==> config.mk <==
export PLATFORM = ihp-sg13g2
export DESIGN_NAME = part_2_trgt_upload_buf
export DESIGN_NICKNAME = d
export VERILOG_FILES = /design/src/rtl/cs_upload_pkg.sv /design/src/rtl/cs_sync_fifo.sv /design/src/rtl/part_2_trgt_upload_buf.sv
export SDC_FILE = /design/constraint.sdc
export NUM_CORES = 1
export LEC_CHECK = 0
export BUFFER_PORTS_ARGS = -buffer_cell sg13g2_buf_2
export CORE_MARGIN = 20
export CORE_UTILIZATION = 50
export CTS_CLUSTER_SIZE = 4
export DETAILED_ROUTE_END_ITERATION = 10
export PLACE_DENSITY_LB_ADDON = 0.05
export SYNTH_ARGS = -nofsm -noshare
export SYNTH_HDL_FRONTEND = slang
export SYNTH_HIERARCHICAL = 1
export SYNTH_SLANG_ARGS = --single-unit
==> constraint.sdc <==
create_clock -name clk_i -period 2.58 [get_ports clk_i]
set_input_delay 0.387 -clock clk_i [delete_from_list [all_inputs] [get_ports clk_i]]
set_output_delay 0.387 -clock clk_i [all_outputs]
set_load 0.01 [all_outputs]
==> src/rtl/cs_upload_pkg.sv <==
// Shared types for the target-side upload buffer.
package cs_upload_pkg;

  localparam int unsigned UPL_PAYLOAD_W = 9;

  // One buffered sample: event stamp, sequence count and {valid,o_data}.
  typedef struct packed {
    logic [1:0]               event_no;
    logic [7:0]               seq;
    logic [UPL_PAYLOAD_W-1:0] payload;
  } upload_entry_t;

  typedef enum logic {
    UPL_IDLE,
    UPL_STALL
  } upl_state_e;

endpackage

==> src/rtl/cs_sync_fifo.sv <==
// Generic first-word-fall-through synchronous FIFO with occupancy count.
module cs_sync_fifo #(
  parameter type         T     = logic [7:0],
  parameter int unsigned DEPTH = 8,
  localparam int unsigned AW   = $clog2(DEPTH),
  localparam int unsigned CW   = AW + 1
) (
  input  logic          clk_i,
  input  logic          rst_i,
  input  logic          push_i,
  input  T              wdata_i,
  input  logic          pop_i,
  output T              rdata_o,
  output logic          full_o,
  output logic          empty_o,
  output logic [CW-1:0] count_o
);

  T              mem [DEPTH];
  logic [AW-1:0] wr_ptr_q;
  logic [AW-1:0] rd_ptr_q;
  logic [CW-1:0] count_q;
  logic          push_ok;
  logic          pop_ok;

  assign empty_o = (count_q == '0);
  assign full_o  = (count_q == CW'(DEPTH));
  assign count_o = count_q;
  assign rdata_o = mem[rd_ptr_q];

  // A full FIFO still accepts a push when the head leaves in the same cycle.
  assign pop_ok  = pop_i && !empty_o;
  assign push_ok = push_i && (!full_o || pop_ok);

  // Storage write; contents need no reset because count gates visibility.
  always_ff @(posedge clk_i) begin
    if (push_ok) begin
      mem[wr_ptr_q] <= wdata_i;
    end
  end

  // Pointers and occupancy; pointers wrap naturally at DEPTH.
  always_ff @(posedge clk_i or posedge rst_i) begin
    if (rst_i) begin
      wr_ptr_q <= '0;
      rd_ptr_q <= '0;
      count_q  <= '0;
    end else begin
      if (push_ok) begin
        wr_ptr_q <= wr_ptr_q + AW'(1);
      end
      if (pop_ok) begin
        rd_ptr_q <= rd_ptr_q + AW'(1);
      end
      count_q <= count_q + CW'(push_ok) - CW'(pop_ok);
    end
  end

endmodule

==> src/rtl/part_2_trgt_upload_buf.sv <==
// Upload buffer between SUT output pins and the put engine: stamps samples,
// buffers them, requests a mission-clock freeze when nearly full and watches
// for a stalled head entry.
module part_2_trgt_upload_buf
  import cs_upload_pkg::*;
#(
  parameter int unsigned DEPTH         = 8,
  parameter int unsigned EVENT_NO      = 3,
  parameter int unsigned FREEZE_MARGIN = 1,
  parameter int unsigned WDOG_MAX      = 100,
  localparam int unsigned CW           = $clog2(DEPTH) + 1
) (
  input  logic                     clk_i,
  input  logic                     rst_i,
  input  logic                     sample_req_i,
  input  logic                     sut_valid_i,
  input  logic [7:0]               sut_data_i,
  output logic                     put_valid_o,
  input  logic                     put_ready_i,
  output logic [1:0]               put_event_o,
  output logic [7:0]               put_seq_o,
  output logic [UPL_PAYLOAD_W-1:0] put_data_o,
  output logic [CW-1:0]            count_o,
  output logic                     freeze_o,
  output logic                     overflow_o,
  output logic                     timeout_o
);

  localparam int unsigned WW = $clog2(WDOG_MAX + 1);

  upload_entry_t wr_entry;
  upload_entry_t head;
  upload_entry_t head_vis;
  logic          fifo_full;
  logic          fifo_empty;
  logic [CW-1:0] fifo_count;
  logic          push;
  logic          pop;
  logic          drop;
  logic          stall;
  logic [7:0]    seq_q;
  logic          overflow_q;
  logic          timeout_q;
  logic [WW-1:0] wdog_q;
  logic          wdog_run;
  upl_state_e    state_q;
  upl_state_e    state_d;

  assign pop   = !fifo_empty && put_ready_i;
  assign push  = sample_req_i && (!fifo_full || pop);
  assign drop  = sample_req_i && fifo_full && !pop;
  assign stall = !fifo_empty && !put_ready_i;

  assign wr_entry = '{event_no: 2'(EVENT_NO),
                      seq:      seq_q,
                      payload:  {sut_valid_i, sut_data_i}};

  cs_sync_fifo #(
    .T     (upload_entry_t),
    .DEPTH (DEPTH)
  ) u_fifo (
    .clk_i   (clk_i),
    .rst_i   (rst_i),
    .push_i  (push),
    .wdata_i (wr_entry),
    .pop_i   (pop),
    .rdata_o (head),
    .full_o  (fifo_full),
    .empty_o (fifo_empty),
    .count_o (fifo_count)
  );

  // Head fields are forced to zero while empty so stale storage never shows.
  always_comb begin
    head_vis = '0;
    if (!fifo_empty) begin
      head_vis = head;
    end
  end

  assign put_valid_o = !fifo_empty;
  assign put_event_o = head_vis.event_no;
  assign put_seq_o   = head_vis.seq;
  assign put_data_o  = head_vis.payload;
  assign count_o     = fifo_count;
  assign freeze_o    = (fifo_count >= CW'(DEPTH - FREEZE_MARGIN));
  assign overflow_o  = overflow_q;
  assign timeout_o   = timeout_q;

  // Sequence count advances only on accepted samples; drops are sticky.
  always_ff @(posedge clk_i or posedge rst_i) begin
    if (rst_i) begin
      seq_q      <= '0;
      overflow_q <= 1'b0;
    end else begin
      if (push) begin
        seq_q <= seq_q + 8'd1;
      end
      if (drop) begin
        overflow_q <= 1'b1;
      end
    end
  end

  // Stall FSM state register.
  always_ff @(posedge clk_i or posedge rst_i) begin
    if (rst_i) begin
      state_q <= UPL_IDLE;
    end else begin
      state_q <= state_d;
    end
  end

  // Stall FSM next-state logic.
  always_comb begin
    state_d = state_q;
    unique case (state_q)
      UPL_IDLE:  if (stall) state_d = UPL_STALL;
      UPL_STALL: if (pop || fifo_empty) state_d = UPL_IDLE;
      default:   state_d = UPL_IDLE;
    endcase
  end

  // Watchdog runs for every cycle the FSM spends in (or enters) STALL, so the
  // first stalled cycle is counted and timeout lands on stalled cycle WDOG_MAX.
  always_comb begin
    wdog_run = (state_d == UPL_STALL);
  end

  // Saturating watchdog with sticky timeout flag.
  always_ff @(posedge clk_i or posedge rst_i) begin
    if (rst_i) begin
      wdog_q    <= '0;
      timeout_q <= 1'b0;
    end else if (!wdog_run) begin
      wdog_q <= '0;
    end else if (wdog_q != WW'(WDOG_MAX)) begin
      wdog_q <= wdog_q + WW'(1);
      if (wdog_q == WW'(WDOG_MAX - 1)) begin
        timeout_q <= 1'b1;
      end
    end
  end

endmodule
==> metrics.yaml, run 1 <==
grt_overflow: 0
die-width_um: 216
cts_buffer_depth: 3
crit_type: "reg2out"
p_leak_nw: 868
r2r_cells: 10
cts_tree: "done"
p_switching_w: 0.00259
core-area_um2: 29900
crit_chain: "buf_1 > mux4_1 > mux2_1 > nor2b_1 > buf_2"
slew_violations: 0
cts_buffers: 49
comb_power_share_pct: 27.2
worstPathRequired_ps: 2190
netlist_area_um2: 15500
yosysSeqAreaShare_pct: 56.6
drive_gt1_share_pct: 13.2
switching_share_pct: 21.8
metal3_length_mm: 11.1
p_clk_share_pct: 23.1
dp_cells: 770
hold_depth: 3
worstSkewPairLatency_ps: 370
dr.pass1.iters: 4
peakVddDrop_v: 0.00410
dp_hpwl_mm: 17.5
clock_skew_ps: 6.61
avgSynthCellArea_um2: 26.8
grt_pass1_wl_mm: 38.1
routed-via-count: 4757
run_status: "complete, but fails checks"
whs_ps: 245
taps: 0
grt_usage_pct: 7.07
worst_pin_slew_ps: 581
relSlewSlack_pct: 76.8
start_kind: "flip-flop"
cts_max_level: 5
top_layer_used: "Metal4"
violations: "fanout limit"
finalWirelength_mm: 24.3
finalHoldViolCount: 0
layout_common_cells: "dfrbpq_1, mux2_1, tiehi"
synthCells: 578
place_congestion: 0.510
postCtsSetupBuffers: 0
die_y_um: 216
fin_crit_ps: 2120
min_period_over_period_pct: 82.1
hold_class: "in2reg"
cts_sinks: 179
wl_per_cell_um: 29.2
setup_viol: 0
drt_iter0_drc: 168
ctsResizeCount: 0
intPower_w: 0.00927
drtAntennaViolNets: 0
critical-path-max-stage-delay_ps: 390
fin_cells: 832
worstPathMaxFanout: 8
cap_viol_max_count: 0
drt-metal2-wl_mm: 13.1
synth_cell_types: 35
ctsHoldBuffers: 0
start_util_pct: 51.8
grt_max_degree: 17
synth-seq-cells: 179
antenna_cells: 0
rsz0062_at_grt: "false"
area_growth_pct: 17.1
yosysWarnings: 4
cp.arrival_ps: 1730
drv_fanout: 1
num-nets-final: 834
port_buffers: 39
tns_ps: 0
first_global_vias: 5427
dieArea_um2: 46700
endpoint_kind: "output port"
fmax_mhz: 472
drc: 0
cts_root_buf: "buf_8"
antenna_found_initial: 0
seq_power_share_pct: 49.7
p_per_area_nw_per_um2: 654
rrSetupSlack_ps: 510
slowest_stage: "buf_1"
viasPerCell: 5.72
row_count: 45
final_common_cell: "dfrbpq_1"
metal4_length_um: 183
clkTransAtPathRegs_ps: 30
fin_util_pct: 60.7
ios: 40
-- cells in the mapped netlist --
cell	instances	area, um^2
dfrbpq_1	179	8770
mux2_1	162	2940
mux4_1	38	1450
buf_1	30	218
nor2b_1	26	236
xnor2_1	17	247
buf_8	14	330
nor2_1	11	79.8
inv_1	10	54.4
nand2_1	10	72.6
mux2_2	9	180
nand3_1	9	81.6
buf_2	8	72.6
nand4_1	7	76.2
nor3_1	5	45.4
buf_16	4	181
a21oi_1	3	27.2
a22oi_1	3	32.5
and2_1	3	27.2
and3_1	3	38.1
nand2b_1	3	27.2
o21ai_1	3	27.2
xor2_1	3	43.5
a21oi_2	2	29.0
buf_4	2	29.0
nor4_1	2	21.8
nor4_2	2	43.5
or2_1	2	18.1
tiehi	2	14.5
and4_1	1	14.5
nand2_2	1	10.9
nand2b_2	1	14.5
nand3b_1	1	12.7
nor3_2	1	16.3
or3_1	1	12.7
-- kinds of logic (layout without fill, tap and decap cells) --
logic type                count (synthesis)  count (layout)  share of synthesized area (%)
AOI/OAI and AO/OA                        11              11                          0.749
other                                     2             154                         0.0937
muxes                                   209             209                           29.5
and+or+nand+nor                          89              89                           5.48
buffers and inverters                    68             170                           5.72
DFF                                     179             179                           56.6
xor gates and xnor gates                 20              20                           1.87
-- path summary, 6_finish.rpt --
| check | from | end |
|---|---|---|
| worst max-delay path | u_fifo/rd_ptr_q[0] | put_seq_o[4] |
| worst min-delay path | sample_req_i | overflow_o |
| worst max register to register | u_fifo/count_o[1] | u_fifo/mem[5][2] |
| worst min register to register | seq_q[6] | seq_q[6] |
| max in group asynchronous | rst_i | seq_q[6] |
| min in group asynchronous | rst_i | u_fifo/count_o[2] |
-- stage by stage --
step	cell area (um^2)	power [W]	setup slack, ps
detailed placement	16600	0.00920	527
CTS	18100	0.0120	409
finish	18100	0.0119	461
floorplan	16600	0.00844	1010
global route	18100	0.0124	319
global placement	16600	0.00913	600
-- cell type report --
| cell class | count | area, um^2 |
|---|---|---|
| tie cells | 154 | 1120 |
| clock buffers | 49 | 1500 |
| clock inverters | 13 | 70.8 |
| fillers | 1426 | 11700 |
| flip-flops and latches | 179 | 8770 |
| multi-input cells | 329 | 5820 |
| repair buffers | 98 | 798 |
| inverters | 10 | 54.4 |
-- critical path: cells and delay by family, from the launching register on --
family,cells,cell delay [ps]
simple gates,1,90
flops,1,330
mux,2,450
buf+inv,2,500
-- power by group through the flow --
stage / clock, W / sequential, W / combinational [W]
final: 0.00274 / 0.00589 / 0.00323
after global routing: 0.00289 / 0.00600 / 0.00352
after CTS: 0.00277 / 0.00591 / 0.00329
after detailed placement: 0 / 0.00594 / 0.00326
after global placement: 0 / 0.00590 / 0.00323
after floorplan: 0 / 0.00570 / 0.00274
-- flip-flops by register name (all words and copies together), names as in the netlist --
name and cells:
u_fifo/count_o 4, u_fifo/rd_ptr_q 3, wdog_q 7, u_fifo/wr_ptr_q 3, timeout_o 1, seq_q 8
overflow_o 1, u_fifo/mem 152
-- layer usage --
metal   vias up  track usage (%)
Metal5        -                0
Metal2     2140             17.1
Metal4        0           0.0843
Metal1     2594                -
Metal3       23             11.7
(Power assumes the default switching activity.)
==> inputs of run 2 (changes only) <==
clock period = 1.9 ns   (was 2.58 ns; I/O delays follow)
==> run 2 against run 1 <==
The flow still finishes with violations (fanout limit). Combinational power up 39%. Register-to-register slack worse by 320 ps. Flip-flop and latch count unchanged. Die area unchanged. Critical path depth up 1. Global-route usage up 0.22 points. Final area up 0.98%. First-iteration DRC count down 24%. Count of clock-buffer cells in the layout unchanged. Setup slack worse by 340 ps. Clock power up 36%. Sequential power up 36%. Critical path type unchanged.
==> metrics.yaml, run 2 (synthesis results as in run 1) <==
run_status: "complete, but fails checks"
violations: "fanout limit"
cts_tree: "done"
die_y_um: 216  # unchanged
hold_class: "in2reg"
worstSkewPairLatency_ps: 370  # about the same
relSlewSlack_pct: 87.3  # +10 points
startpoint: "u_fifo/rd_ptr_q[0]"
die-width_um: 216  # unchanged
drv_fanout: 1  # unchanged
switching_share_pct: 22.0  # +0.19 points
setup_viol: 0  # unchanged
area_growth_pct: 18.2
worstPathMaxFanout: 8  # unchanged
fmax_mhz: 562
rsz0062_at_grt: "false"
endpoint_kind: "output port"
ctsHoldBuffers: 0  # unchanged
cp-endpoint: "put_seq_o[0]"
clock_skew_ps: 3.77  # -2.85 ps
row_count: 45  # unchanged
drt-metal2-wl_mm: 13.7  # +5.0%
peakVddDrop_v: 0.00957  # +130%
comb_power_share_pct: 27.6  # +0.4 points
clkTransAtPathRegs_ps: 30  # about the same
grt_usage_pct: 7.29  # +0.22 points
finalHoldViolCount: 0  # unchanged
top_layer_used: "Metal5"
drc: 0  # unchanged
cp.arrival_ps: 1490  # -240 ps
fin_ws_ps: 121  # -339 ps
worst_pin_slew_ps: 318  # -263 ps
largest_reg_flops: 152  # unchanged
r2r_cells: 9  # -1
min_period_over_period_pct: 93.6
cts_buffers: 49  # unchanged
p_clk_share_pct: 23.0  # about the same
drtAntennaViolNets: 0  # unchanged
antenna_cells: 0  # unchanged
finalPower_w: 0.0163  # +37%
intPower_w: 0.0127  # +37%
place_ws_ps: 173  # -353 ps
p_leak_nw: 860  # -0.86%
layout_common_cells: "dfrbpq_1, mux2_1, tiehi"
cts_buffer_depth: 3  # unchanged
p_per_area_nw_per_um2: 888  # +36%
finalWirelength_mm: 25.1  # +3.3%
cts_sinks: 179  # unchanged
first_global_vias: 5527  # +1.8%
drt_iter0_drc: 127  # -24%
min_from: "sample_req_i"
fin_util_pct: 61.3  # +0.60 points
worstPathRequired_ps: 1620  # -570 ps
start_kind: "flip-flop"
cts_max_level: 5  # unchanged
metal3_length_mm: 11.1  # about the same
cap_viol_max_count: 0  # unchanged
rrSetupSlack_ps: 190  # -320 ps
seq_power_share_pct: 49.4  # -0.3 points
top_regs: "u_fifo/mem (152), seq_q (8), wdog_q (7)"
slew_violations: 0  # unchanged
num-nets-final: 842  # +0.96%
metal4_length_um: 336  # +84%
antenna_found_initial: 0  # unchanged
place_congestion: 0.506  # -0.76%
port_buffers: 39  # unchanged
dr.pass1.iters: 4  # unchanged
dieArea_um2: 46700  # unchanged
ios: 40  # unchanged
worstReg2RegEnd: "u_fifo/mem[2][0]"
final_common_cell: "dfrbpq_1"
r2r-start: "u_fifo/count_o[2]"
tns_ps: 0  # unchanged
fin_crit_ps: 1780
cts_root_buf: "buf_8"
grt_max_degree: 17  # unchanged
grt_overflow: 0  # unchanged
crit_type: "reg2out"
p_switching_w: 0.00358  # +38%
drive_gt1_share_pct: 14.6  # +1.4 points
wl_per_cell_um: 29.9  # +2.4%
routed-via-count: 4873  # +2.4%
core-area_um2: 29900  # unchanged
taps: 0  # unchanged
viasPerCell: 5.80  # +1.5%
top_register: "u_fifo/mem"
grt_pass1_wl_mm: 39.1  # +2.7%
dp_hpwl_mm: 18.4  # +5.5%
start_util_pct: 51.8  # unchanged
[run 2: changes by cell type in the layout (fill, tap and decap cells not counted)]
cell,delta
buf_8,+3
buf_2,+4
buf_1,-3
buf_16,+1
dfrbpq_1,-2
dfrbpq_2,+2
buf_4,+3
[run 2: final cells by class]
type                       instances  area [um^2]
clock buffer                      49         1500
timing repair buffer             106          973
clock inverter                    13         70.8
tie                              154         1120
inverter                          10         54.4
multi-input combinational        329         5820
sequential                       179         8770
fill                            1415        11600
[run 2: layer usage]
| metal | vias to the layer above | track usage (%) |
|---|---|---|
| Metal3 | 41 | 11.7 |
| Metal5 | - | 0 |
| Metal4 | 2 | 0.169 |
| Metal1 | 2608 | - |
| Metal2 | 2222 | 18.1 |
[run 2: power groups by stage]
| stage | Sequential, W | Clock (W) | Combinational (W) |
|---|---|---|---|
| 2_1_floorplan | 0.00774 | 0 | 0.00372 |
| 3_3_place_gp | 0.00804 | 0 | 0.00447 |
| 3_5_place_dp | 0.00809 | 0 | 0.00452 |
| 4_1_cts | 0.00805 | 0.00378 | 0.00456 |
| 5_1_grt | 0.00818 | 0.00395 | 0.00487 |
| 6_report | 0.00803 | 0.00374 | 0.00450 |
[run 2: worst max-delay path, cell delays in order, from the launching register on]
cell and delay [ps]:
dfrbpq_2 280, buf_8 150, buf_1 130, mux4_1 250, mux2_1 140, nor2b_1 80, buf_2 80
[run 2: what timing repair did]
action,4_1_cts,5_1_grt
setup buffers,0,0
setup endpoints to repair,9,8
pin swaps,0,0
gates resized for setup,4,1
hold endpoints to repair,0,0
[run 2: how the worst min path moves through the flow]
stage,depth (start not counted),end
after floorplan,1,seq_q[7]
after global placement,1,overflow_o
after detailed placement,1,overflow_o
after CTS,3,overflow_o
after global routing,3,overflow_o
final,3,overflow_o
[run 2: metrics by stage]
step / cells / instance area, um^2 / hold WS [ps]
5_1_grt: 840 / 18300 / 125
3_3_place_gp: 778 / 16700 / 276
3_5_place_dp: 778 / 16700 / 276
4_1_cts: 840 / 18300 / 104
2_1_floorplan: 730 / 16600 / 258
6_report: 840 / 18300 / 117
==> inputs of run 3 (changes only) <==
ABC_CLOCK_PERIOD_IN_PS = 1900   (was default)
SYNTH_HIERARCHICAL = default   (was 1)
==> run 3 against run 2 <==
The run still ends with fanout limit unresolved. Count of clock-buffer cells in the layout unchanged. First-iteration DRC count grew 71%. Synthesized area decreased by 6.1%. Critical path type unchanged. Largest cell class unchanged.
==> metrics.yaml, run 3 <==
grt_max_degree: 17  # unchanged
p_leak_nw: 828  # -3.7%
cts_buffers: 49  # unchanged
fin_util_pct: 60.2  # -1.1 points
top_regs: "u_fifo.mem (136), seq_q (8), wdog_q (7)"
min_period_over_period_pct: 93.5  # -0.15 points
clkTransAtPathRegs_ps: 30  # about the same
cts_root_buf: "buf_8"
start_util_pct: 51.3  # -0.50 points
grt_overflow: 0  # unchanged
grt_usage_pct: 7.57  # +0.27 points
setup_viol: 0  # unchanged
crit_type: "reg2out"
avgSynthCellArea_um2: 22.6  # -16%
ys.flop_type: "dfrbpq_1"
place_congestion: 0.472  # -6.7%
p_clk_share_pct: 24.5  # +1.5 points
fmax_mhz: 563  # +0.16%
cap_viol_max_count: 0  # unchanged
ios: 40  # unchanged
cts_sinks: 163  # -8.9%
yosys.area.top_type: "dfrbpq_1"
drtAntennaViolNets: 0  # unchanged
intPower_w: 0.0113  # -11%
seq_power_share_pct: 48.7  # -0.7 points
drt_iter0_drc: 217  # +71%
area_growth_pct: 17.2
cts_buffer_depth: 3  # unchanged
dr.pass1.iters: 4  # unchanged
clock_skew_ps: 5.50  # +1.73 ps
drv_fanout: 1  # unchanged
fillerInstances: 1387  # -2.0%
p_per_area_nw_per_um2: 871  # -1.9%
synth_area_leaders: "dfrbpq_1, mux2_1, buf_8"
tns_ps: 0  # unchanged
port_buffers: 39  # unchanged
antenna_found_initial: 0  # unchanged
drive_gt1_share_pct: 14.4  # -0.26 points
p_switching_w: 0.00352  # -1.6%
run_status: "complete, but fails checks"
grt_pass1_wl_mm: 38.4  # -1.8%
layout_common_cells: "mux2_1, dfrbpq_1, tiehi"
hold_class: "in2reg"
relSlewSlack_pct: 73.5  # -14 points
worstSkewPairLatency_ps: 370  # about the same
drc: 0  # unchanged
worstPathMaxFanout: 8  # unchanged
yosysTopAreaCellShare_pct: 54.9  # -1.7 points
cts_max_level: 5  # unchanged
synth_cell_types: 32  # -8.6%
wl_per_cell_um: 28.1  # -6.1%
synthCells: 644  # +11%
violations: "fanout limit"
die-width_um: 211  # -2.5%
cp.arrival_ps: 1490  # about the same
yosysSeqAreaShare_pct: 54.9  # -1.7 points
rsz0062_at_grt: "false"
start_kind: "flip-flop"
routed-via-count: 5057  # +3.8%
peakVddDrop_v: 0.00975  # +1.8%
netlist_area_um2: 14500  # -6.1%
antenna_cells: 0  # unchanged
synth_commonest_cells: "mux2_1, dfrbpq_1, nor2_1, nand3_1"
largest_reg_flops: 136  # -11%
endpoint_kind: "output port"
worst_pin_slew_ps: 665  # +347 ps
finalHoldViolCount: 0  # unchanged
taps: 0  # unchanged
synth-seq-cells: 163  # -8.9%
viasPerCell: 5.77  # -0.49%
core-area_um2: 28300  # -5.2%
yosysMostFrequentCell: "mux2_1"
yosysWarnings: 1  # -3
ff_latch_area_um2: 7990  # -9.0%
finalWirelength_mm: 24.6  # -2.1%
worstPathRequired_ps: 1620  # about the same
final_common_cell: "mux2_1"
fin_crit_ps: 1780  # -2.76 ps
dp_hpwl_mm: 17.6  # -4.4%
comb_power_share_pct: 26.7  # -0.9 points
slew_violations: 0  # unchanged
switching_share_pct: 23.7  # +1.7 points
num-nets-final: 888  # +5.5%
row_count: 44  # -2.2%
dieArea_um2: 44300  # -5.0%
multi_input_area_um2: 5510  # -5.4%
top_register: "u_fifo.mem"
cts_tree: "done"
first_global_vias: 5541  # +0.25%
die_y_um: 211  # -2.5%
==> run 3: cell types whose count changed after synthesis, sizes merged, moves of 10 or more <==
| cell | delta |
|---|---|
| mux4 | -38 |
| nor2 | +35 |
| nor2b | -22 |
| nand3 | +19 |
| nand2b | +17 |
| nor4 | +17 |
| dfrbpq | -16 |
| mux2 | +16 |
| o21ai | +16 |
| nand2 | +13 |
| buf | +10 |
==> run 3: timing repair <==
item,CTS,global route
endpoints found under the setup margin,7,16
hold buffers,0,0
pin swaps,0,1
setup buffers,0,4
resized for setup,4,14
==> run 3: path summary, 6_finish.rpt <==
path | cells past startpoint | to | slack [ps] | start
hold reg to reg | 1 | seq_q[7] | 290 | seq_q[7]
hold / removal | 3 | overflow_o | 130 | sample_req_i
max in group asynchronous | 4 | u_fifo.rd_ptr_q[2] | 1210 | rst_i
setup reg to reg | 5 | u_fifo.mem[0][15] | 330 | u_fifo.count_o[2]
setup / recovery | 6 | put_data_o[7] | 120 | u_fifo.rd_ptr_q[0]
min in group asynchronous | 2 | seq_q[2] | 250 | rst_i
==> run 3: layout make-up <==
type / instances / share of cell area [%]
multi-input cells: 403 / 32.3
inverters: 9 / 0.330
clock buffers: 49 / 8.82
clock inverters: 3 / 0.0958
repair buffers: 113 / 5.84
tie cells: 136 / 5.79
flip-flops and latches: 163 / 46.8
==> run 3: power by group through the flow <==
stage / clock network (W) / registers [W] / logic, W
3_3_place_gp: 0 / 0.00723 / 0.00388
4_1_cts: 0.00368 / 0.00724 / 0.00396
2_1_floorplan: 0 / 0.00698 / 0.00319
5_1_grt: 0.00384 / 0.00737 / 0.00437
6_report: 0.00364 / 0.00724 / 0.00397
3_5_place_dp: 0 / 0.00727 / 0.00392
==> run 3: worst max-delay path, stage by stage (launching register included) <==
cell and delay [ps]:
dfrbpq_1 290, nand2b_2 230, buf_8 130, buf_1 80, nor2_1 40, nor4_1 210
buf_2 140
==> run 3: metal layers <==
layer	vias to the layer above	wire (um)	global-route usage [%]	part of all wire, %
Metal1	2690	-	-	-
Metal2	2333	13000	17.9	53
Metal3	34	11500	12.9	47
Metal4	0	161	0	0.65
Metal5	-	0	0	0
==> run 3: logic make-up (layout without fill, tap and decap cells) <==
family | Yosys count | count (layout) | synth area share, %
AND/OR/NAND/NOR | 170 | 170 | 10.4
buffers and inverters | 77 | 174 | 7.62
flip-flops | 163 | 163 | 54.9
other | 1 | 136 | 0.0499
AO/OA/AOI/OAI | 25 | 25 | 1.62
XOR/XNOR | 21 | 21 | 2.10
multiplexers | 187 | 187 | 23.3
==> run 3: stage by stage <==
| stage | hold WS, ps | setup slack (ps) | instance area [um^2] | total power, W | std cells |
|---|---|---|---|---|---|
| after global placement | 274 | 273 | 15400 | 0.0111 | 820 |
| after CTS | 115 | 4.80 | 16900 | 0.0149 | 872 |
| final | 131 | 124 | 17100 | 0.0148 | 876 |
| after floorplan | 284 | 751 | 15500 | 0.0102 | 779 |
| after detailed placement | 284 | 251 | 15400 | 0.0112 | 820 |
| after global routing | 122 | 10.0 | 17100 | 0.0156 | 876 |
